===== src/rtl/vga_cpu_port.sv =====
// CPU-side access controller for the shared 4-bank video RAM: byte-lane decode, slot wait, CS/WE/transceiver sequencing.
// Latency: req (synchronized) to DONE = 1+SETUP_CLKS+WR_PULSE+1 clocks for writes, 1+SETUP_CLKS+2 for reads.
// Backpressure: rdy holds the CPU in wait states until DONE; RAM access waits for slot_free from the display timing block.
module vga_cpu_port #(
  parameter int WR_PULSE   = 2,
  parameter int SETUP_CLKS = 1,
  parameter int SLOT_MIN   = 4
) (
  input  logic       clock,
  input  logic       _reset,
  input  logic       _vga_mem,
  input  logic [1:0] addr,
  input  logic       _rd,
  input  logic       _wr,
  input  logic       _bhe,
  input  logic       slot_free,
  output logic       rdy,
  output logic [3:0] _cs_ram,
  output logic [3:0] _we_ram,
  output logic       _cpu_ram_addr,
  output logic [3:0] _cpu_ram,
  output logic       cpu_ram_dir,
  output logic       busy
);

  typedef enum logic [2:0] {
    ST_IDLE,
    ST_WAIT,
    ST_SETUP,
    ST_STROBE,
    ST_HOLD,
    ST_DONE
  } state_t;

  localparam logic [2:0] SETUP_LAST = 3'(SETUP_CLKS - 1);
  localparam logic [2:0] WR_LAST    = 3'(WR_PULSE - 1);

  // A display slot shorter than a full write would let the display fetch collide with our strobe.
  if (SLOT_MIN < SETUP_CLKS + WR_PULSE + 1) begin : g_slot_check
    $error("vga_cpu_port: SLOT_MIN must be >= SETUP_CLKS+WR_PULSE+1");
  end

  state_t     state;
  logic [2:0] cnt;
  logic [3:0] mask_q;
  logic       write_q;
  logic       abort_q;

  logic [1:0] mem_sync;
  logic [1:0] rd_sync;
  logic [1:0] wr_sync;
  logic       s_mem;
  logic       s_rd;
  logic       s_wr;
  logic       req;
  logic       write;
  logic [3:0] lane_mask;

  // Two-flop synchronizers for the raw CPU strobes; reset to the inactive level.
  always_ff @(posedge clock) begin
    if (!_reset) begin
      mem_sync <= 2'b11;
      rd_sync  <= 2'b11;
      wr_sync  <= 2'b11;
    end else begin
      mem_sync <= {mem_sync[0], _vga_mem};
      rd_sync  <= {rd_sync[0], _rd};
      wr_sync  <= {wr_sync[0], _wr};
    end
  end

  assign s_mem = mem_sync[1];
  assign s_rd  = rd_sync[1];
  assign s_wr  = wr_sync[1];
  assign req   = ~s_mem & (~s_rd | ~s_wr);
  assign write = ~s_wr;

  // 8086 lane decode: A1 picks the bank pair, A0=0 enables the low bank, BHE=0 the high bank.
  always_comb begin
    lane_mask = 4'b0000;
    if (addr[1]) begin
      lane_mask[2] = ~addr[0];
      lane_mask[3] = ~_bhe;
    end else begin
      lane_mask[0] = ~addr[0];
      lane_mask[1] = ~_bhe;
    end
  end

  // rdy works off the raw strobes so the CPU is stalled before the synchronizers have caught up.
  always_comb begin
    rdy = !((!_vga_mem) && (!_rd || !_wr) && (state != ST_DONE));
  end

  // Access sequencer; every RAM-side control is registered so it changes only on clock edges.
  always_ff @(posedge clock) begin
    if (!_reset) begin
      state         <= ST_IDLE;
      cnt           <= 3'd0;
      mask_q        <= 4'b0000;
      write_q       <= 1'b0;
      abort_q       <= 1'b0;
      _cs_ram       <= 4'b1111;
      _we_ram       <= 4'b1111;
      _cpu_ram      <= 4'b1111;
      _cpu_ram_addr <= 1'b1;
      cpu_ram_dir   <= 1'b0;
      busy          <= 1'b0;
    end else begin
      case (state)
        ST_IDLE: begin
          abort_q <= 1'b0;
          cnt     <= 3'd0;
          if (req) begin
            mask_q  <= lane_mask;
            write_q <= write;
            // No lane selected: complete the bus cycle without touching the RAM.
            state   <= (lane_mask == 4'b0000) ? ST_DONE : ST_WAIT;
          end
        end

        ST_WAIT: begin
          if (!req) begin
            state <= ST_IDLE;
          end else if (slot_free) begin
            state         <= ST_SETUP;
            cnt           <= 3'd0;
            busy          <= 1'b1;
            _cpu_ram_addr <= 1'b0;
            cpu_ram_dir   <= write_q;
            _cpu_ram      <= ~mask_q;
          end
        end

        ST_SETUP: begin
          if (!req) begin
            // Aborting before any strobe: release the bus without a CS pulse.
            state         <= ST_IDLE;
            busy          <= 1'b0;
            _cpu_ram_addr <= 1'b1;
            cpu_ram_dir   <= 1'b0;
            _cpu_ram      <= 4'b1111;
          end else if (cnt == SETUP_LAST) begin
            state   <= ST_STROBE;
            cnt     <= 3'd0;
            _cs_ram <= ~mask_q;
            _we_ram <= write_q ? ~mask_q : 4'b1111;
          end else begin
            cnt <= cnt + 3'd1;
          end
        end

        ST_STROBE: begin
          // Once strobing, a dropped request is remembered but the pulse runs to completion.
          if (!req) begin
            abort_q <= 1'b1;
          end
          if (!write_q || cnt == WR_LAST) begin
            state   <= ST_HOLD;
            cnt     <= 3'd0;
            _we_ram <= 4'b1111;
          end else begin
            cnt <= cnt + 3'd1;
          end
        end

        ST_HOLD: begin
          if (!req || abort_q) begin
            state         <= ST_IDLE;
            busy          <= 1'b0;
            _cs_ram       <= 4'b1111;
            _cpu_ram      <= 4'b1111;
            _cpu_ram_addr <= 1'b1;
            cpu_ram_dir   <= 1'b0;
          end else begin
            state <= ST_DONE;
            // Writes are finished after the hold clock; reads keep driving until the CPU lets go.
            if (write_q) begin
              _cs_ram       <= 4'b1111;
              _cpu_ram      <= 4'b1111;
              _cpu_ram_addr <= 1'b1;
              cpu_ram_dir   <= 1'b0;
            end
          end
        end

        ST_DONE: begin
          if (s_mem || (s_rd && s_wr)) begin
            state         <= ST_IDLE;
            busy          <= 1'b0;
            _cs_ram       <= 4'b1111;
            _cpu_ram      <= 4'b1111;
            _cpu_ram_addr <= 1'b1;
            cpu_ram_dir   <= 1'b0;
          end
        end

        default: begin
          state <= ST_IDLE;
        end
      endcase
    end
  end

endmodule


===== config.mk =====
export PLATFORM = asap7
export DESIGN_NAME = vga_cpu_port
export DESIGN_NICKNAME = d
export VERILOG_FILES = /design/src/rtl/vga_cpu_port.sv
export SDC_FILE = /design/constraint.sdc
export NUM_CORES = 1
export LEC_CHECK = 0
export BUFFER_PORTS_ARGS = -buffer_cell BUFx2_ASAP7_75t_R
export CELL_PAD_IN_SITES_DETAIL_PLACEMENT = 1
export CELL_PAD_IN_SITES_GLOBAL_PLACEMENT = 1
export CORE_ASPECT_RATIO = 1.2
export CORE_MARGIN = 1.2
export CORE_UTILIZATION = 39
export CORNER = BC
export CTS_CLUSTER_DIAMETER = 15
export DETAILED_ROUTE_END_ITERATION = 8
export PLACE_DENSITY_LB_ADDON = 0.1
export SETUP_SLACK_MARGIN = 30.0
export SLEW_MARGIN = 10
export SYNTH_ARGS = -nofsm -noshare
export SYNTH_HDL_FRONTEND = slang
export SYNTH_SLANG_ARGS = --single-unit

===== constraint.sdc =====
# times in ps, capacitances in fF
create_clock -name clock -period 320 [get_ports clock]
set_input_delay 0 -clock clock [delete_from_list [all_inputs] [get_ports clock]]
set_output_delay 0 -clock clock [all_outputs]
set_load 0.5 [all_outputs]

===== asap7_excerpts/config.mk =====
# From asap7/config.mk (excerpt)
# A value set with ?= is a default, which the design's own settings replace.
export DONT_USE_CELLS          = *x1p*_ASAP7* *xp*_ASAP7*
export DONT_USE_CELLS          += SDF* ICG*
export MIN_ROUTING_LAYER       ?= M2
export MIN_CLK_ROUTING_LAYER   ?= M4
export MAX_ROUTING_LAYER       ?= M7

===== asap7_excerpts/tech.lef =====
# From asap7/lef/asap7_tech_1x_201209.lef (excerpt)
LAYER M2
  TYPE ROUTING ;
  DIRECTION HORIZONTAL ;
  WIDTH 0.018 ;
  PITCH 0.045 0.036 ;
END M2
LAYER M3
  TYPE ROUTING ;
  DIRECTION VERTICAL ;
  PITCH 0.036 ;
  WIDTH 0.018 ;
END M3
LAYER M4
  TYPE ROUTING ;
  DIRECTION HORIZONTAL ;
  PITCH 0.048 ;
  WIDTH 0.024 ;
END M4
LAYER M5
  TYPE ROUTING ;
  DIRECTION VERTICAL ;
  PITCH 0.048 ;
  WIDTH 0.024 ;
END M5
LAYER M6
  TYPE ROUTING ;
  DIRECTION HORIZONTAL ;
  PITCH 0.064 ;
  WIDTH 0.032 ;
END M6
LAYER M7
  TYPE ROUTING ;
  DIRECTION VERTICAL ;
  PITCH 0.064 ;
  WIDTH 0.032 ;
  TYPE ROUTING ;
  DIRECTION VERTICAL ;
END M7
# From asap7/lef/asap7sc7p5t_28_R_1x_220121a.lef (excerpt)
SITE asap7sc7p5t
  CLASS CORE ;
  SIZE 0.054 BY 0.270 ;
END asap7sc7p5t

===== asap7_excerpts/setRC.tcl =====
# From asap7/setRC.tcl (excerpt)
# Resistance in kohm and capacitance in fF, per um of wire. Final timing uses extracted values instead.
set_layer_rc -layer M2 -resistance 4.62311E-02 -capacitance 1.84542E-01
set_layer_rc -layer M3 -resistance 3.63251E-02 -capacitance 1.53955E-01
set_layer_rc -layer M4 -resistance 2.03083E-02 -capacitance 1.89434E-01
set_layer_rc -layer M5 -resistance 1.93005E-02 -capacitance 1.71593E-01
set_layer_rc -layer M6 -resistance 1.18619E-02 -capacitance 1.76146E-01
set_layer_rc -layer M7 -resistance 1.25311E-02 -capacitance 1.47030E-01
set_wire_rc -signal -resistance 3.23151E-02 -capacitance 1.73323E-01
set_wire_rc -clock -resistance 5.13971E-02 -capacitance 1.44549E-01

===== asap7_excerpts/cells.lib =====
/* Excerpt of the cell library that the flow read, with its values unchanged. It holds, for a
   selection of cell families, the type with the most total area after synthesis of the first run.
   It also covers part of the worst setup path after synthesis of the first run. Some of that path's
   arcs have their delay table, in full. The other tables are samples, cut to their first index
   points. Units and nominal conditions, the same in each file, are given once. Other cells,
   attributes and tables are omitted. */
/* asap7/lib/NLDM/asap7sc7p5t_AO_RVT_FF_nldm_211120.lib.gz */
library (asap7sc7p5t_AO_RVT_FF_nldm_211120) {
  delay_model : table_lookup;
  capacitive_load_unit (1,ff);
  leakage_power_unit : "1pW";
  time_unit : "1ps";
  voltage_unit : "1V";
  input_threshold_pct_fall : 50;
  input_threshold_pct_rise : 50;
  nom_temperature : 0;
  nom_voltage : 0.77;
  output_threshold_pct_fall : 50;
  output_threshold_pct_rise : 50;
  slew_lower_threshold_pct_fall : 10;
  slew_lower_threshold_pct_rise : 10;
  slew_upper_threshold_pct_fall : 90;
  slew_upper_threshold_pct_rise : 90;
  operating_conditions (PVT_0P77V_0C) {
    process : 1;
    temperature : 0;
    voltage : 0.77;
  }
  lu_table_template (delay_template_7x7_x1) {
    variable_1 : input_net_transition;
    variable_2 : total_output_net_capacitance;
  }
  cell (AOI21x1_ASAP7_75t_R) {
    area : 0.11664;
    pin (Y) {
      direction : output;
      function : "(!A1 * !B) + (!A2 * !B)";
      timing () {
        related_pin : "A2";
        timing_sense : negative_unate;
        timing_type : combinational;
        cell_rise (delay_template_7x7_x1) {
          index_1 ("5, 10, 20, 40, 80, 160, 320");
          index_2 ("0.36, 0.72, 1.44, 2.88, 5.76, 11.52, 23.04");
          values ( \
            "6.61904, 7.57595, 9.43794, 13.1391, 20.4504, 35.0378, 64.2007", \
            "7.76555, 8.77546, 10.6628, 14.3608, 21.6687, 36.3202, 65.4578", \
            "9.39493, 10.5845, 12.7651, 16.7629, 24.143, 38.7732, 67.8957", \
            "11.7534, 13.1869, 15.8286, 20.4805, 28.7235, 43.594, 72.5818", \
            "15.2158, 17.0023, 20.3459, 26.1667, 36.0269, 52.7429, 82.5106", \
            "20.6427, 22.9044, 27.1395, 34.3163, 46.5634, 66.3428, 100.886", \
            "29.273, 32.1719, 37.6842, 47.0505, 62.379, 87.3435, 128.041" \
          );
        }
      }
    }
    pin (A1) {
      direction : input;
      capacitance : 1.23979;
      rise_capacitance : 1.22328;
      fall_capacitance : 1.23979;
    }
    pin (A2) {
      direction : input;
      capacitance : 1.08977;
      rise_capacitance : 1.08884;
      fall_capacitance : 1.08977;
    }
    pin (B) {
      direction : input;
      capacitance : 1.24162;
      rise_capacitance : 1.24162;
      fall_capacitance : 1.23913;
    }
  }
}
/* asap7/lib/NLDM/asap7sc7p5t_INVBUF_RVT_FF_nldm_220122.lib.gz */
library (asap7sc7p5t_INVBUF_RVT_FF_nldm_211120) {
  lu_table_template (delay_template_7x7_x1) {
    variable_1 : input_net_transition;
    variable_2 : total_output_net_capacitance;
  }
  cell (INVx1_ASAP7_75t_R) {
    area : 0.04374;
    leakage_power () {
      value : 32.6162;
    }
    pin (Y) {
      direction : output;
      function : "!A";
    }
    pin (A) {
      direction : input;
      capacitance : 0.683716;
      rise_capacitance : 0.683678;
      fall_capacitance : 0.683716;
    }
  }
  cell (INVx2_ASAP7_75t_R) {
    area : 0.05832;
    pin (Y) {
      direction : output;
      function : "!A";
      timing () {
        related_pin : "A";
        timing_sense : negative_unate;
        timing_type : combinational;
        cell_fall (delay_template_7x7_x1) {
          index_1 ("5, 10, 20, 40, 80, 160, 320");
          index_2 ("1.44, 2.88, 5.76, 11.52, 23.04, 46.08, 92.16");
          values ( \
            "4.47426, 6.20442, 9.5891, 16.3103, 29.6125, 56.3383, 109.688", \
            "5.5889, 7.70026, 11.1566, 17.8942, 31.1912, 57.9566, 111.218", \
            "7.02784, 9.84565, 14.151, 21.0103, 34.3626, 60.9401, 114.352", \
            "8.81972, 12.6278, 18.3764, 26.9845, 40.8532, 67.3162, 120.692", \
            "10.8972, 15.9492, 23.5895, 35.3561, 52.8341, 80.2448, 133.61", \
            "13.0908, 19.7824, 30.0078, 45.5245, 69.041, 104.484, 160.105", \
            "14.6247, 23.7224, 37.5652, 58.4144, 90.0868, 136.842, 207.862" \
          );
        }
      }
    }
    pin (A) {
      direction : input;
      capacitance : 1.32045;
      rise_capacitance : 1.31949;
      fall_capacitance : 1.32045;
    }
  }
}
/* asap7/lib/NLDM/asap7sc7p5t_OA_RVT_FF_nldm_211120.lib.gz */
library (asap7sc7p5t_OA_RVT_FF_nldm_211120) {
  cell (OA21x2_ASAP7_75t_R) {
    area : 0.10206;
    leakage_power () {
      value : 118.393;
    }
    pin (Y) {
      direction : output;
      function : "(A1 * B) + (A2 * B)";
    }
    pin (A1) {
      direction : input;
      capacitance : 0.618357;
      rise_capacitance : 0.61012;
      fall_capacitance : 0.618357;
    }
    pin (A2) {
      direction : input;
      capacitance : 0.64849;
      rise_capacitance : 0.64849;
      fall_capacitance : 0.648421;
    }
    pin (B) {
      direction : input;
      capacitance : 0.636321;
      rise_capacitance : 0.636321;
      fall_capacitance : 0.629252;
    }
  }
}
/* asap7/lib/NLDM/asap7sc7p5t_SIMPLE_RVT_FF_nldm_211120.lib.gz */
library (asap7sc7p5t_SIMPLE_RVT_FF_nldm_250407) {
  power_lut_template (power_template_7x7) {
    variable_1 : input_transition_time;
    variable_2 : total_output_net_capacitance;
  }
  cell (AND3x1_ASAP7_75t_R) {
    area : 0.08748;
    cell_leakage_power : 64.4823;
    leakage_power () {
      value : 64.4823;
    }
    pin (Y) {
      direction : output;
      function : "(A * B * C)";
    }
    pin (A) {
      direction : input;
      capacitance : 0.653322;
      rise_capacitance : 0.652422;
      fall_capacitance : 0.653322;
    }
    pin (B) {
      direction : input;
      capacitance : 0.612447;
      rise_capacitance : 0.612447;
      fall_capacitance : 0.601276;
    }
    pin (C) {
      direction : input;
      capacitance : 0.645417;
      rise_capacitance : 0.645417;
      fall_capacitance : 0.633478;
    }
  }
  cell (NAND2x1_ASAP7_75t_R) {
    area : 0.08748;
    cell_leakage_power : 73.0228;
    leakage_power () {
      value : 73.0228;
    }
    pin (Y) {
      direction : output;
      function : "(!A) + (!B)";
      internal_power () {
        related_pin : "B";
        rise_power (power_template_7x7) {
          index_1 ("5, 10");
          index_2 ("0.72, 1.44");
          values ( \
            "0.258992, 0.283162", \
            "0.236216, 0.257186" \
          );
        }
      }
    }
    pin (A) {
      direction : input;
      capacitance : 1.07898;
      rise_capacitance : 1.07898;
      fall_capacitance : 1.04531;
    }
    pin (B) {
      direction : input;
      capacitance : 1.08055;
      rise_capacitance : 1.07894;
      fall_capacitance : 1.08055;
    }
  }
}
/* asap7/lib/NLDM/asap7sc7p5t_SEQ_RVT_FF_nldm_220123.lib */
library (asap7sc7p5t_SEQ_RVT_FF_nldm_220123) {
  lu_table_template (delay_template_7x7) {
    variable_1 : input_net_transition;
    variable_2 : total_output_net_capacitance;
  }
  power_lut_template (passive_power_template_7x1) {
    variable_1 : input_transition_time;
  }
  cell (DFFHQNx1_ASAP7_75t_R) {
    area : 0.2916;
    leakage_power () {
      value : 150.698;
    }
    pin (QN) {
      direction : output;
      function : "IQN";
      timing () {
        related_pin : "CLK";
        timing_sense : non_unate;
        timing_type : rising_edge;
        cell_rise (delay_template_7x7) {
          index_1 ("5, 10, 20, 40, 80, 160, 320");
          index_2 ("0.72, 1.44, 2.88, 5.76, 11.52, 23.04, 46.08");
          values ( \
            "33.7549, 37.0862, 42.5329, 51.6495, 67.6078, 98.0141, 158.312", \
            "35.3278, 38.6193, 44.0722, 53.2093, 69.1807, 99.5755, 159.863", \
            "37.8917, 41.225, 46.6707, 55.7888, 71.7458, 102.15, 162.447", \
            "41.5975, 44.9369, 50.3807, 59.4977, 75.4545, 105.863, 166.15", \
            "46.4214, 49.7606, 55.2055, 64.3239, 80.2705, 110.691, 170.977", \
            "52.6827, 56.0193, 61.4665, 70.5944, 86.5556, 116.977, 177.287", \
            "60.1412, 63.481, 68.9239, 78.0464, 94.0076, 124.42, 184.711" \
          );
        }
      }
    }
    pin (CLK) {
      direction : input;
      capacitance : 0.52201;
      rise_capacitance : 0.517449;
      fall_capacitance : 0.52201;
      internal_power () {
        when : "(!D * !QN)";
        fall_power (passive_power_template_7x1) {
          index_1 ("5, 10, 20");
          values ( \
            "0.729938, 0.724046, 0.718802" \
          );
        }
      }
    }
    pin (D) {
      direction : input;
      capacitance : 0.62135;
      rise_capacitance : 0.62135;
      fall_capacitance : 0.619256;
    }
    ff (IQN,IQNN) {
      clocked_on : "CLK";
      next_state : "!D";
    }
  }
}

## Use of the excerpt's cells after synthesis of the first run

Instances and area:

| cell type | count | total area (sq um) |
|---|---|---|
| DFFHQNx1 | 33 | 9.623 |
| NAND2x1 | 26 | 2.274 |
| OA21x2 | 15 | 1.531 |
| INVx1 | 23 | 1.006 |
| AND3x1 | 11 | 0.962 |
| AOI21x1 | 5 | 0.583 |
| INVx2 | 1 | 0.058 |
| other types (26) | 85 | 9.171 |
| all cells | 199 | 25.209 |

## Cell delays on the worst setup path before layout of the first run

No wires, ideal clock.

| start of the path | value |
|---|---|
| path type | reg2reg |
| launch clock arrival | 0.0 ps |

Arcs:

| cell type | pins | edges | slew at the input (ps) | load capacitance (fF) | arc delay (ps) | output arrival (ps) |
|---|---|---|---|---|---|---|
| DFFHQNx1 | CLK->QN | rise->rise | 0.0 | 4.36 | 45.7 | 45.7 |
| INVx2 | A->Y | rise->fall | 34.2 | 6.73 | 18.5 | 64.2 |
| OR4x1 | B->Y | fall->fall | 23.5 | 2.08 | 32.5 | 96.6 |
| AO32x1 | A2->Y | fall->fall | 17.0 | 1.97 | 27.0 | 123.6 |
| BUFx6f | A->Y | fall->fall | 14.6 | 8.62 | 17.8 | 141.4 |
| OR3x1 | C->Y | fall->fall | 10.9 | 1.09 | 22.1 | 163.5 |
| AOI21x1 | A2->Y | fall->rise | 10.8 | 0.62 | 8.6 | 172.1 |

| end of the path | value |
|---|---|
| arrival | 172.1 ps |
| data required time | 305.2 ps |
| slack | 133.1 ps |

==> results of run 1 <==
==> report_power, final <==
| group | leakage [nW] | internal [mW] | total (mW) | switching, mW |
|---|---|---|---|---|
| Sequential | 4.72 | 0.164 | 0.178 | 0.0138 |
| Combinational | 14.5 | 0.0424 | 0.0922 | 0.0498 |
| Clock | 0.348 | 0.0325 | 0.0833 | 0.0508 |
| Total | 19.6 | 0.239 | 0.353 | 0.114 |
==> layout make-up <==
cell class,instances,area share
Timing Repair Buffer,42,0.103
Sequential cell,33,0.322
Multi-Input combinational cell,133,0.458
Inverter,24,0.0356
Tap cell,64,0.0625
Clock buffer,7,0.0185
==> layer usage <==
layer | up-vias | routed length, um | global-route usage
M3 | 74 | 277 | 0.139
M7 | - | 0 | 0
M2 | 1005 | 207 | 0.123
M1 | 759 | - | -
M5 | 0 | 15 | 0.0210
M6 | 0 | 0 | 0
M4 | 19 | 28 | 0.0197
==> cells in the mapped netlist <==
library cell   n  area (um2)
OAI21x1        4       0.467
OR5x1          4       0.467
OR3x4          2       0.262
BUFx6f         2       0.292
AND5x1         1       0.117
AND3x1        11       0.962
OR3x2          1       0.102
AND4x1         1       0.102
AND2x2         4       0.350
AOI21x1        5       0.583
AOI211x1       1       0.175
AO31x2         1       0.233
OA21x2        15        1.53
AO21x1        11       0.962
OA211x2        7       0.816
NAND2x1       26        2.27
INVx2          1      0.0583
NAND3x1        2       0.321
NOR2x1        10       0.875
AO21x2         3       0.306
OR4x1          3       0.306
OA31x2         2       0.437
AO221x1        1       0.146
DFFHQNx1      33        9.62
AO32x1         1       0.117
OR2x2          4       0.350
NOR3x1         1       0.160
INVx1         23        1.01
OAI22x1        1       0.146
OR3x1          9       0.787
BUFx3          3       0.262
XNOR2x2        2       0.321
BUFx2          4       0.292
==> registers in the layout (all words and copies together), names as in the netlist, 2 cells and up <==
register,count
_cpu_ram,4
_cs_ram,4
_we_ram,4
cnt,3
mask_q,4
mem_sync,2
rd_sync,2
state,3
wr_sync,2
==> how the worst min path moves through the flow <==
stage             endpoint     start  slack (ps)  cells past startpoint
6_report         mask_q[0]   addr[0]           3                      5
5_1_grt          mask_q[1]      _bhe           4                      5
4_1_cts         rd_sync[0]       _rd         0.4                      4
3_5_place_dp    rd_sync[0]       _rd          19                      2
3_3_place_gp   mem_sync[0]  _vga_mem          18                      2
2_1_floorplan  mem_sync[0]  _vga_mem           5                      1
==> cell families after synthesis <==
kind of cell / after synthesis
DFF: 33
AOI/OAI and AO/OA: 52
xor gates and xnor gates: 2
and+or+nand+nor: 79
buffers and inverters: 33
==> per-stage QoR <==
stage	hold WS (ps)	utilization
2_1_floorplan	5.24	-
5_1_grt	3.83	0.474
4_1_cts	0.412	0.470
6_report	3.40	0.474
3_5_place_dp	19.3	0.447
3_3_place_gp	18.3	0.447
==> worst register-to-register path, stage by stage, from the launching register on <==
cell and delay (ps):
DFFHQNx1 75, INVx1 32, AO21x1 24, AO32x1 47
OR3x4 41, AO21x1 15
==> timing repair <==
action	CTS	global route
endpoints found under the hold margin	15	4
gates resized for setup	0	0
hold buffers	12	4
==> metrics.md, run 1 <==
| Metric | Value |
|---|---|
| Initial core utilization | `0.400` |
| DR vias | `1,857` |
| CP endpoint kind | `flip-flop` |
| H-Tree Depth | `2` |
| CTS sink cnt | `33` |
| Adder-cell share of the synthesized area | `0` |
| WP depth | `5` |
| Power Total | `0.353 mW` |
| CP max-delay cell | `DFFHQNx1` |
| Commonest cells after routing, fill and taps aside | `BUFx2 (46), DFFHQNx1 (33), NAND2x1 (26), INVx1 (23), OA21x2 (15)` |
| Type of the setup path with the least slack | `flip-flop to flip-flop` |
| Reg2Reg Depth | `5` |
| Post-route DRC violation count | `0` |
| Dpl ws | `84.7 ps` |
| Buffers plus inverters on the worst setup path | `1` |
| DP HPWL | `400 um` |
| Slew Limit Headroom | `0.729` |
| Netlist Area Pre-Place | `25.2 um2` |
| Vias in the first global route | `1,888` |
| Placed Area | `28.2 um2` |
| Worst Setup EP | `_cpu_ram[3]` |
| Worst Skew | `2.36 ps` |
| CTS tree | `done` |
| Final wirelength | `530 um` |
| Initial DRC Count | `32` |
| Distinct cells, synth | `33` |
| Max Freq | `4.27 GHz` |
| Largest family of logic cells by synthesized area | `simple AND/OR/NAND/NOR gates` |
| Critical Path, Cell by Cell | `INVx1 > AO21x1 > AO32x1 > OR3x4 > AO21x1` |
| VDD IR max | `2.17 mV` |
| Chip Height | `11.2 um` |
| Post-route minimum period | `234 ps` |
| Unrepaired setup endpoints after global routing | `no` |
| Worst reg2reg endpoint | `_cpu_ram[3]` |
| Share of post-route cells with drive strength above 1 | `0.381` |
| GPL Wtd Cong | `0.509` |
| Post-route ant nets | `0` |
| Placed insts | `280` |
| Syn Area/Cell | `0.127 um2` |
| Slew Viols, Final | `0` |
| Total Negative Setup Slacks | `0 ps` |
| Slew @ Worst Pin | `86.7 ps` |
| Clk pin slew, worst setup/hold paths | `22 ps` |
| Cell Rows | `32` |
| Worst EP arrival | `271 ps` |
| Gr usage total | `0.0628` |
| Port bufs | `24` |
| # diodes | `0` |
| Sequential cell area | `9.62 um2` |
| Power per cell area | `11,800 nW/um2` |
| Crit-path most repeated cell | `AO21x1` |
| Status | `finished clean` |
| Final setup viols | `0` |
| Flop2flop setup slack | `86 ps` |
| Clk root buf | `BUFx2` |
| Largest net degree at the start of global routing | `23` |
| Crit share post-route | `0.732` |
| Die Span X | `9.74 um` |
| CP max stage delay | `75 ps` |
| Clk Latency, worst-skew pair | `37 ps` |
| Global-route wire length before repair | `876 um` |
| Critical path's top delay family | `compound AO/OA/AOI/OAI gates` |
| Wire per inst | `1.75 um` |
| Most common cell after layout, fill and taps aside | `BUFx2` |
| Filler cell count | `441` |
| Number of max-cap violations | `0` |
| TritonCTS Buffers | `5` |
| Synth-to-layout area growth | `18.5%` |
| Seq/Total Area, Yosys | `0.382` |
| Hold Violations, Final | `0` |
| RR Startpoint | `state[0]` |
| Non-Filler Instances | `303` |
| #FFs+latches synth | `33` |
| Drt pass-1 iters | `3` |
| Area of the multi-input gates | `13.7 um2` |
| Post-synthesis xor/xnor area fraction | `0.0127` |
| CP startpoint | `state[0]` |
| Yosys warnings | `1` |
| Post-CTS Setup Repair Bufs | `0` |
| Worst EP required | `357 ps` |
| Simple-gate area share of the yosys netlist | `0.295` |
| Post-Syn Nets | `208` |
| DIE AREA | `109 um2` |
| Worst-case clock buffer depth | `2` |
| I/O pins | `25` |
| Max FO, Critical Path | `14` |
| Grt ovf | `0` |
| Compound-cell area share of the yosys netlist | `0.235` |
| Final worst slack | `85.9 ps` |
| Cells after synthesis | `199` |
| Core area | `63.0 um2` |
| Final Cell Area | `29.9 um2` |
| Hold Crit Class | `primary input to flip-flop` |
| Via-to-Cell Ratio | `6.13` |
| Final nets | `248` |
| Crit path launch type | `flip-flop` |
| Lkg Pwr | `19.6 nW` |
Power figures use the tool's default switching activity.
==> run 2, diff against run 1 <==
- clock period: 320 -> 240 ps (I/O delays scaled with it)
==> run 2 against run 1 <==
  * Total power increased by 52%
  * Clock power increased by 100%
  * Die area unchanged
  * Core utilization increased by 1.3 points
  * Worst hold slack lost 0.85 ps
  * Sequential share of layout area decreased by 0.73 points
  * First-iteration DRC count fell by 25%
  * Setup slack got worse by 49 ps
  * Combinational power increased by 43%
  * Critical endpoint is now cpu_ram_dir
  * Largest power group unchanged
==> metrics.md, run 2 (synthesis gave the netlist of run 1 again) <==
| Metric | Value |
|---|---|
| Status | `finished clean` |
| DIE AREA | `109 um2 (unchanged)` |
| # diodes | `0 (unchanged)` |
| Drt pass-1 iters | `4 (+1)` |
| Slew Viols, Final | `0 (unchanged)` |
| Die Span X | `9.74 um (unchanged)` |
| Commonest cells after routing, fill and taps aside | `BUFx2 (47), DFFHQNx1 (31), NAND2x1 (26), INVx1 (22), OA21x2 (15)` |
| Critical Path, Cell by Cell | `OA21x2 > OR3x1 > AO32x1 > BUFx3 > OR3x1 > AOI21x1` |
| Utilization after layout | `0.487 (+0.0125)` |
| Worst reg2reg endpoint | `cpu_ram_dir` |
| Clk Latency, worst-skew pair | `38 ps (about the same)` |
| TritonCTS Buffers | `5 (unchanged)` |
| Area of the multi-input gates | `13.7 um2 (unchanged)` |
| GPL Wtd Cong | `0.525 (+3.1%)` |
| I/O pins | `25 (unchanged)` |
| Via-to-Cell Ratio | `6.24 (+1.8%)` |
| Worst EP required | `269 ps (-88 ps)` |
| Sequential cell area | `9.65 um2 (+0.30%)` |
| Max FO, Critical Path | `10 (-4)` |
| Hold Crit Depth | `3 (-2)` |
| Most common cell after layout, fill and taps aside | `BUFx2` |
| Unrepaired setup endpoints after global routing | `no` |
| CTS tree | `done` |
| Placed Area | `28.5 um2 (+1.2%)` |
| VDD IR max | `3.60 mV (+66%)` |
| Hold_ws | `2.54 ps (-0.854 ps)` |
| Core area | `63.0 um2 (unchanged)` |
| Post-route ant nets | `0 (unchanged)` |
| Final wirelength | `553 um (+4.3%)` |
| Lkg Pwr | `20.6 nW (+5.2%)` |
| Crit share post-route | `0.848 (+0.116)` |
| WHS Endpoint | `_cpu_ram_addr` |
| H-Tree Depth | `2 (unchanged)` |
| CP max-delay cell | `DFFHQNx1` |
| Hold Startpoint | `_reset` |
| Clk pin slew, worst setup/hold paths | `24 ps (+3 ps)` |
| Hold Crit Class | `primary input to flip-flop` |
| Initial core utilization | `0.400 (unchanged)` |
| Global-route wire length before repair | `911 um (+4.0%)` |
| Max Freq | `4.92 GHz (+15%)` |
| Final nets | `252 (+1.6%)` |
| Number of max-cap violations | `0 (unchanged)` |
| Reg2Reg Depth | `6 (+1)` |
| Synth-to-layout area growth | `21.6%` |
| Grt ovf | `0 (unchanged)` |
| Clk root buf | `BUFx2` |
| Flop2flop setup slack | `37 ps (-49 ps)` |
| Worst Skew | `3.08 ps (+0.726 ps)` |
| CTS sink cnt | `33 (unchanged)` |
| Hold Violations, Final | `0 (unchanged)` |
| Post-route DRC violation count | `0 (unchanged)` |
| Chip Height | `11.2 um (unchanged)` |
| Dpl ws | `30.1 ps (-54.7 ps)` |
| Worst EP arrival | `233 ps (-38 ps)` |
| Share of post-route cells with drive strength above 1 | `0.406 (+0.0250)` |
| Vias in the first global route | `1,942 (+2.9%)` |
| Total Negative Setup Slacks | `0 ps (unchanged)` |
| Port bufs | `24 (unchanged)` |
| RR Startpoint | `wr_sync[1]` |
| CP max stage delay | `48 ps (-28 ps)` |
| CP endpoint kind | `flip-flop` |
| Slew @ Worst Pin | `78.3 ps (-8.45 ps)` |
| DP HPWL | `425 um (+6.3%)` |
| Initial DRC Count | `24 (-25%)` |
| Slew Limit Headroom | `0.755 (+0.0264)` |
| DR vias | `1,922 (+3.5%)` |
| Wire per inst | `1.80 um (+2.6%)` |
| Gr usage total | `0.0649 (+0.00210)` |
| Post-route minimum period | `203 ps (-30.7 ps)` |
| Type of the setup path with the least slack | `flip-flop to flip-flop` |
| Cell Rows | `32 (unchanged)` |
| Crit path launch type | `flip-flop` |
| Final setup viols | `0 (unchanged)` |
| Final worst slack | `36.6 ps (-49.3 ps)` |
| Crit-path most repeated cell | `OR3x1` |
| Power per cell area | `17,500 nW/um2 (+48%)` |
| Filler cell count | `464 (+5.2%)` |
| Worst-case clock buffer depth | `2 (unchanged)` |
| Largest net degree at the start of global routing | `23 (unchanged)` |
| Final Cell Area | `30.7 um2 (+2.6%)` |
## run 2: cell count changes in the layout (fill, tap and decap cells not counted), sizes merged
cell	before	now
BUF	49	54
## run 2: power breakdown
group          total, mW  switching (mW)  internal, mW
clock network      0.169          0.0750        0.0938
registers          0.234          0.0144         0.220
logic              0.132          0.0718        0.0606
## run 2: how the worst max path moves through the flow
stage,startpoint,end,slack (ps),cells past startpoint
final,wr_sync[1],cpu_ram_dir,37,6
after detailed placement,state[2],cpu_ram_dir,30,6
after global routing,wr_sync[1],cpu_ram_dir,31,6
after CTS,state[0],cpu_ram_dir,35,6
after floorplan,state[1],cpu_ram_dir,53,6
after global placement,state[2],cpu_ram_dir,34,6
## run 2: worst max-delay path: cells and delay by family, from the launching register on
kind,cells,cell delay [ps]
flops,1,48
simple gates,2,49
compound gates,3,72
buf+inv,1,23
## run 2: area by class of cell
class                      count  area share
inverter                      24      0.0352
timing repair buffer          46       0.112
sequential                    33       0.315
multi-input combinational    133       0.446
tap                           64      0.0609
clock buffer                   8      0.0309
## run 2: through the flow
step | total power, mW | cells
floorplan | 0.351 | 199
global placement | 0.366 | 284
detailed placement | 0.368 | 284
CTS | 0.536 | 308
global route | 0.549 | 308
finish | 0.535 | 308
## run 2: metal layers
metal | part of all wire | wire length, um | vias to the layer above | GRT usage
M6 | 0 | 0 | 0 | 0
M3 | 0.54 | 299 | 64 | 0.150
M7 | 0 | 0 | - | 0
M4 | 0.052 | 29 | 19 | 0.0218
M5 | 0.024 | 13 | 0 | 0.0183
M1 | - | - | 768 | -
M2 | 0.38 | 210 | 1071 | 0.121
## run 2: timing repair
action / 4_1_cts / 5_1_grt
endpoints found under the hold margin: 15 / 0
endpoints found under the setup margin: 1 / 1
setup buffers: 0 / 0
gates resized for setup: 1 / 2
hold buffers: 16 / 0
==> run 3, diff against run 2 <==
- clock period: 240 -> 190 ps (I/O delays scaled with it)
==> run 3 against run 2 <==
  * Final area rose by 9.9%
  * Die area did not move
  * Global-route usage rose by 0.31 points
  * Non-clock buffer count rose by 26
  * Setup slack got worse by 25 ps
  * Combinational power rose by 86%
  * Count of clock-buffer cells in the layout fell by 1
  * Routed wire length rose by 7.4%
  * Worst hold slack improved by 0.059 ps
  * Critical path type unchanged
  * Register-to-register slack got worse by 25 ps
  * Sequential power rose by 21%
==> metrics.md, run 3 (synthesis gave the netlist of run 1 again) <==
| Metric | Value |
|---|---|
| Slew Viols, Final | `0 (unchanged)` |
| Post-route DRC violation count | `0 (unchanged)` |
| Port bufs | `24 (unchanged)` |
| Filler cell count | `464 (unchanged)` |
| CP max-delay cell | `DFFHQNx1` |
| Clk Latency, worst-skew pair | `38 ps (about the same)` |
| Initial DRC Count | `33 (+38%)` |
| CP max stage delay | `48 ps (about the same)` |
| Slew @ Worst Pin | `53.5 ps (-24.8 ps)` |
| Final nets | `278 (+10%)` |
| VDD IR max | `3.30 mV (-8.2%)` |
| Lkg Pwr | `25.8 nW (+25%)` |
| CP endpoint kind | `flip-flop` |
| DIE AREA | `109 um2 (unchanged)` |
| Worst EP arrival | `217 ps (-16 ps)` |
| Post-route ant nets | `0 (unchanged)` |
| Worst EP required | `228 ps (-41 ps)` |
| Via-to-Cell Ratio | `5.94 (-4.8%)` |
| CTS tree | `done` |
| Post-route minimum period | `179 ps (-24.7 ps)` |
| Type of the setup path with the least slack | `flip-flop to flip-flop` |
| Crit share post-route | `0.940 (+0.0930)` |
| Slew Limit Headroom | `0.833 (+0.0774)` |
| Critical path's top delay family | `compound AO/OA/AOI/OAI gates` |
| Worst-case clock buffer depth | `2 (unchanged)` |
| Max FO, Critical Path | `7 (-3)` |
| GPL Wtd Cong | `0.523 (-0.31%)` |
| NetSw | `0.219 mW (+36%)` |
| Max Freq | `5.60 GHz (+14%)` |
| Largest net degree at the start of global routing | `22 (-4.3%)` |
| Die Span X | `9.74 um (unchanged)` |
| TritonCTS Buffers | `5 (unchanged)` |
| Initial core utilization | `0.400 (unchanged)` |
| Clk root buf | `BUFx2` |
| GRT M3 Usage | `0.153 (+0.00315)` |
| Commonest cells after routing, fill and taps aside | `BUFx2 (44), DFFHQNx1 (33), NAND2x1 (24), BUFx3 (23), INVx1 (22)` |
| H-Tree Depth | `2 (unchanged)` |
| M2 Usage GRT | `0.134 (+0.0126)` |
| Flop pwr share | `0.417 (-0.020)` |
| Crit path launch type | `flip-flop` |
| Final wirelength | `594 um (+7.4%)` |
| Unrepaired setup endpoints after global routing | `yes` |
| Most common cell after layout, fill and taps aside | `BUFx2` |
| GR M4 Demand/Resource | `0.0189 (-0.00291)` |
| Number of max-cap violations | `0 (unchanged)` |
| Clk pin slew, worst setup/hold paths | `24 ps (about the same)` |
| Final setup viols | `0 (unchanged)` |
| DP HPWL | `414 um (-2.6%)` |
| Critical Path, Cell by Cell | `OA21x2 > OR3x1 > AO32x2 > OR3x4 > AO21x1` |
| Gate power share | `0.362 (+0.115)` |
| Clock power share | `0.221 (-0.094)` |
| Switching part of the total | `0.322 (+0.0213)` |
| Most Crowded Layer GR | `M3` |
| Worst Skew | `2.91 ps (-0.173 ps)` |
| # diodes | `0 (unchanged)` |
| CTS sink cnt | `33 (unchanged)` |
| Vias in the first global route | `1,961 (+0.98%)` |
| Cell Rows | `32 (unchanged)` |
| Synth-to-layout area growth | `33.7%` |
| Global-route wire length before repair | `945 um (+3.7%)` |
| DR vias | `1,984 (+3.2%)` |
| Power per cell area | `20,200 nW/um2 (+16%)` |
| Gr usage total | `0.0680 (+0.00313)` |
| Share of post-route cells with drive strength above 1 | `0.481 (+0.0757)` |
| Chip Height | `11.2 um (unchanged)` |
| I/O pins | `25 (unchanged)` |
| Wire per inst | `1.78 um (-0.95%)` |
| Core area | `63.0 um2 (unchanged)` |
| Grt ovf | `0 (unchanged)` |
| Power Total | `0.680 mW (+27%)` |
| Hold Crit Class | `primary input to flip-flop` |
| Total Negative Setup Slacks | `0 ps (unchanged)` |
| Drt pass-1 iters | `2 (-2)` |
| Internal | `0.461 mW (+23%)` |
| Buffers plus inverters on the worst setup path | `0 (-1)` |
| Hold Violations, Final | `0 (unchanged)` |
| Status | `finished clean` |
==> run 3: cell count changes in the layout (fill, tap and decap cells not counted), sizes merged <==
| cell | previous run | this run |
|---|---|---|
| INV | 24 | 25 |
| BUF | 54 | 79 |
==> run 3: worst min-delay path, stage by stage <==
cell    delay [ps]
BUFx2           10
BUFx2           13
OR3x1           12
OA21x2          13
NOR2x1           6
==> run 3: final timing paths <==
path                                  from          end  slack, ps  cells after the start
worst max register to register  wr_sync[1]  _cpu_ram[3]         11                      5
worst min-delay path               addr[1]    mask_q[1]          3                      5
worst max-delay path            wr_sync[1]  _cpu_ram[3]         11                      5
worst min register to register  rd_sync[0]   rd_sync[1]         31                      1
==> run 3: power by group through the flow <==
stage	registers [mW]	clock network (mW)	logic [mW]
CTS	0.284	0.152	0.227
global route	0.284	0.160	0.254
global placement	0.295	0	0.191
detailed placement	0.295	0	0.192
floorplan	0.298	0	0.153
finish	0.283	0.150	0.246
==> run 3: cell type report <==
cell class,instances,area (um2),share of cell area
flip-flops and latches,33,9.62,0.285
repair buffers,72,6.36,0.189
well taps,64,1.87,0.0554
clock buffers,7,0.554,0.0164
inverters,24,1.11,0.0329
clock inverters,1,0.0729,0.00216
multi-input cells,133,14.1,0.419
==> run 3: timing repair <==
| action | CTS | global route |
|---|---|---|
| pin swaps | 16 | 15 |
| resized for setup | 16 | 9 |
| gates cloned | 0 | 0 |
| endpoints found under the hold margin | 17 | 1 |
| setup endpoints to repair | 27 | 28 |
| setup buffers | 12 | 5 |
| hold buffers | 13 | 1 |
==> run 3: routing by layer <==
metal / vias to the layer above / routed length [um]
M1: 820 / -
M2: 1071 / 233
M3: 78 / 320
M4: 15 / 27
M5: 0 / 13
M6: 0 / 0
M7: - / 0
==> run 3: through the flow <==
step | util | worst slack [ps] | cells | instance area (um2) | hold slack [ps]
after global routing | 0.535 | 6.98 | 334 | 33.7 | 2.10
after floorplan | - | 3.21 | 199 | 25.5 | 5.24
after detailed placement | 0.472 | 2.04 | 295 | 29.8 | 19.2
after CTS | 0.521 | 11.4 | 328 | 32.8 | 0.0202
after global placement | 0.472 | 4.92 | 295 | 29.8 | 18.4
final | 0.535 | 11.3 | 334 | 33.7 | 2.60
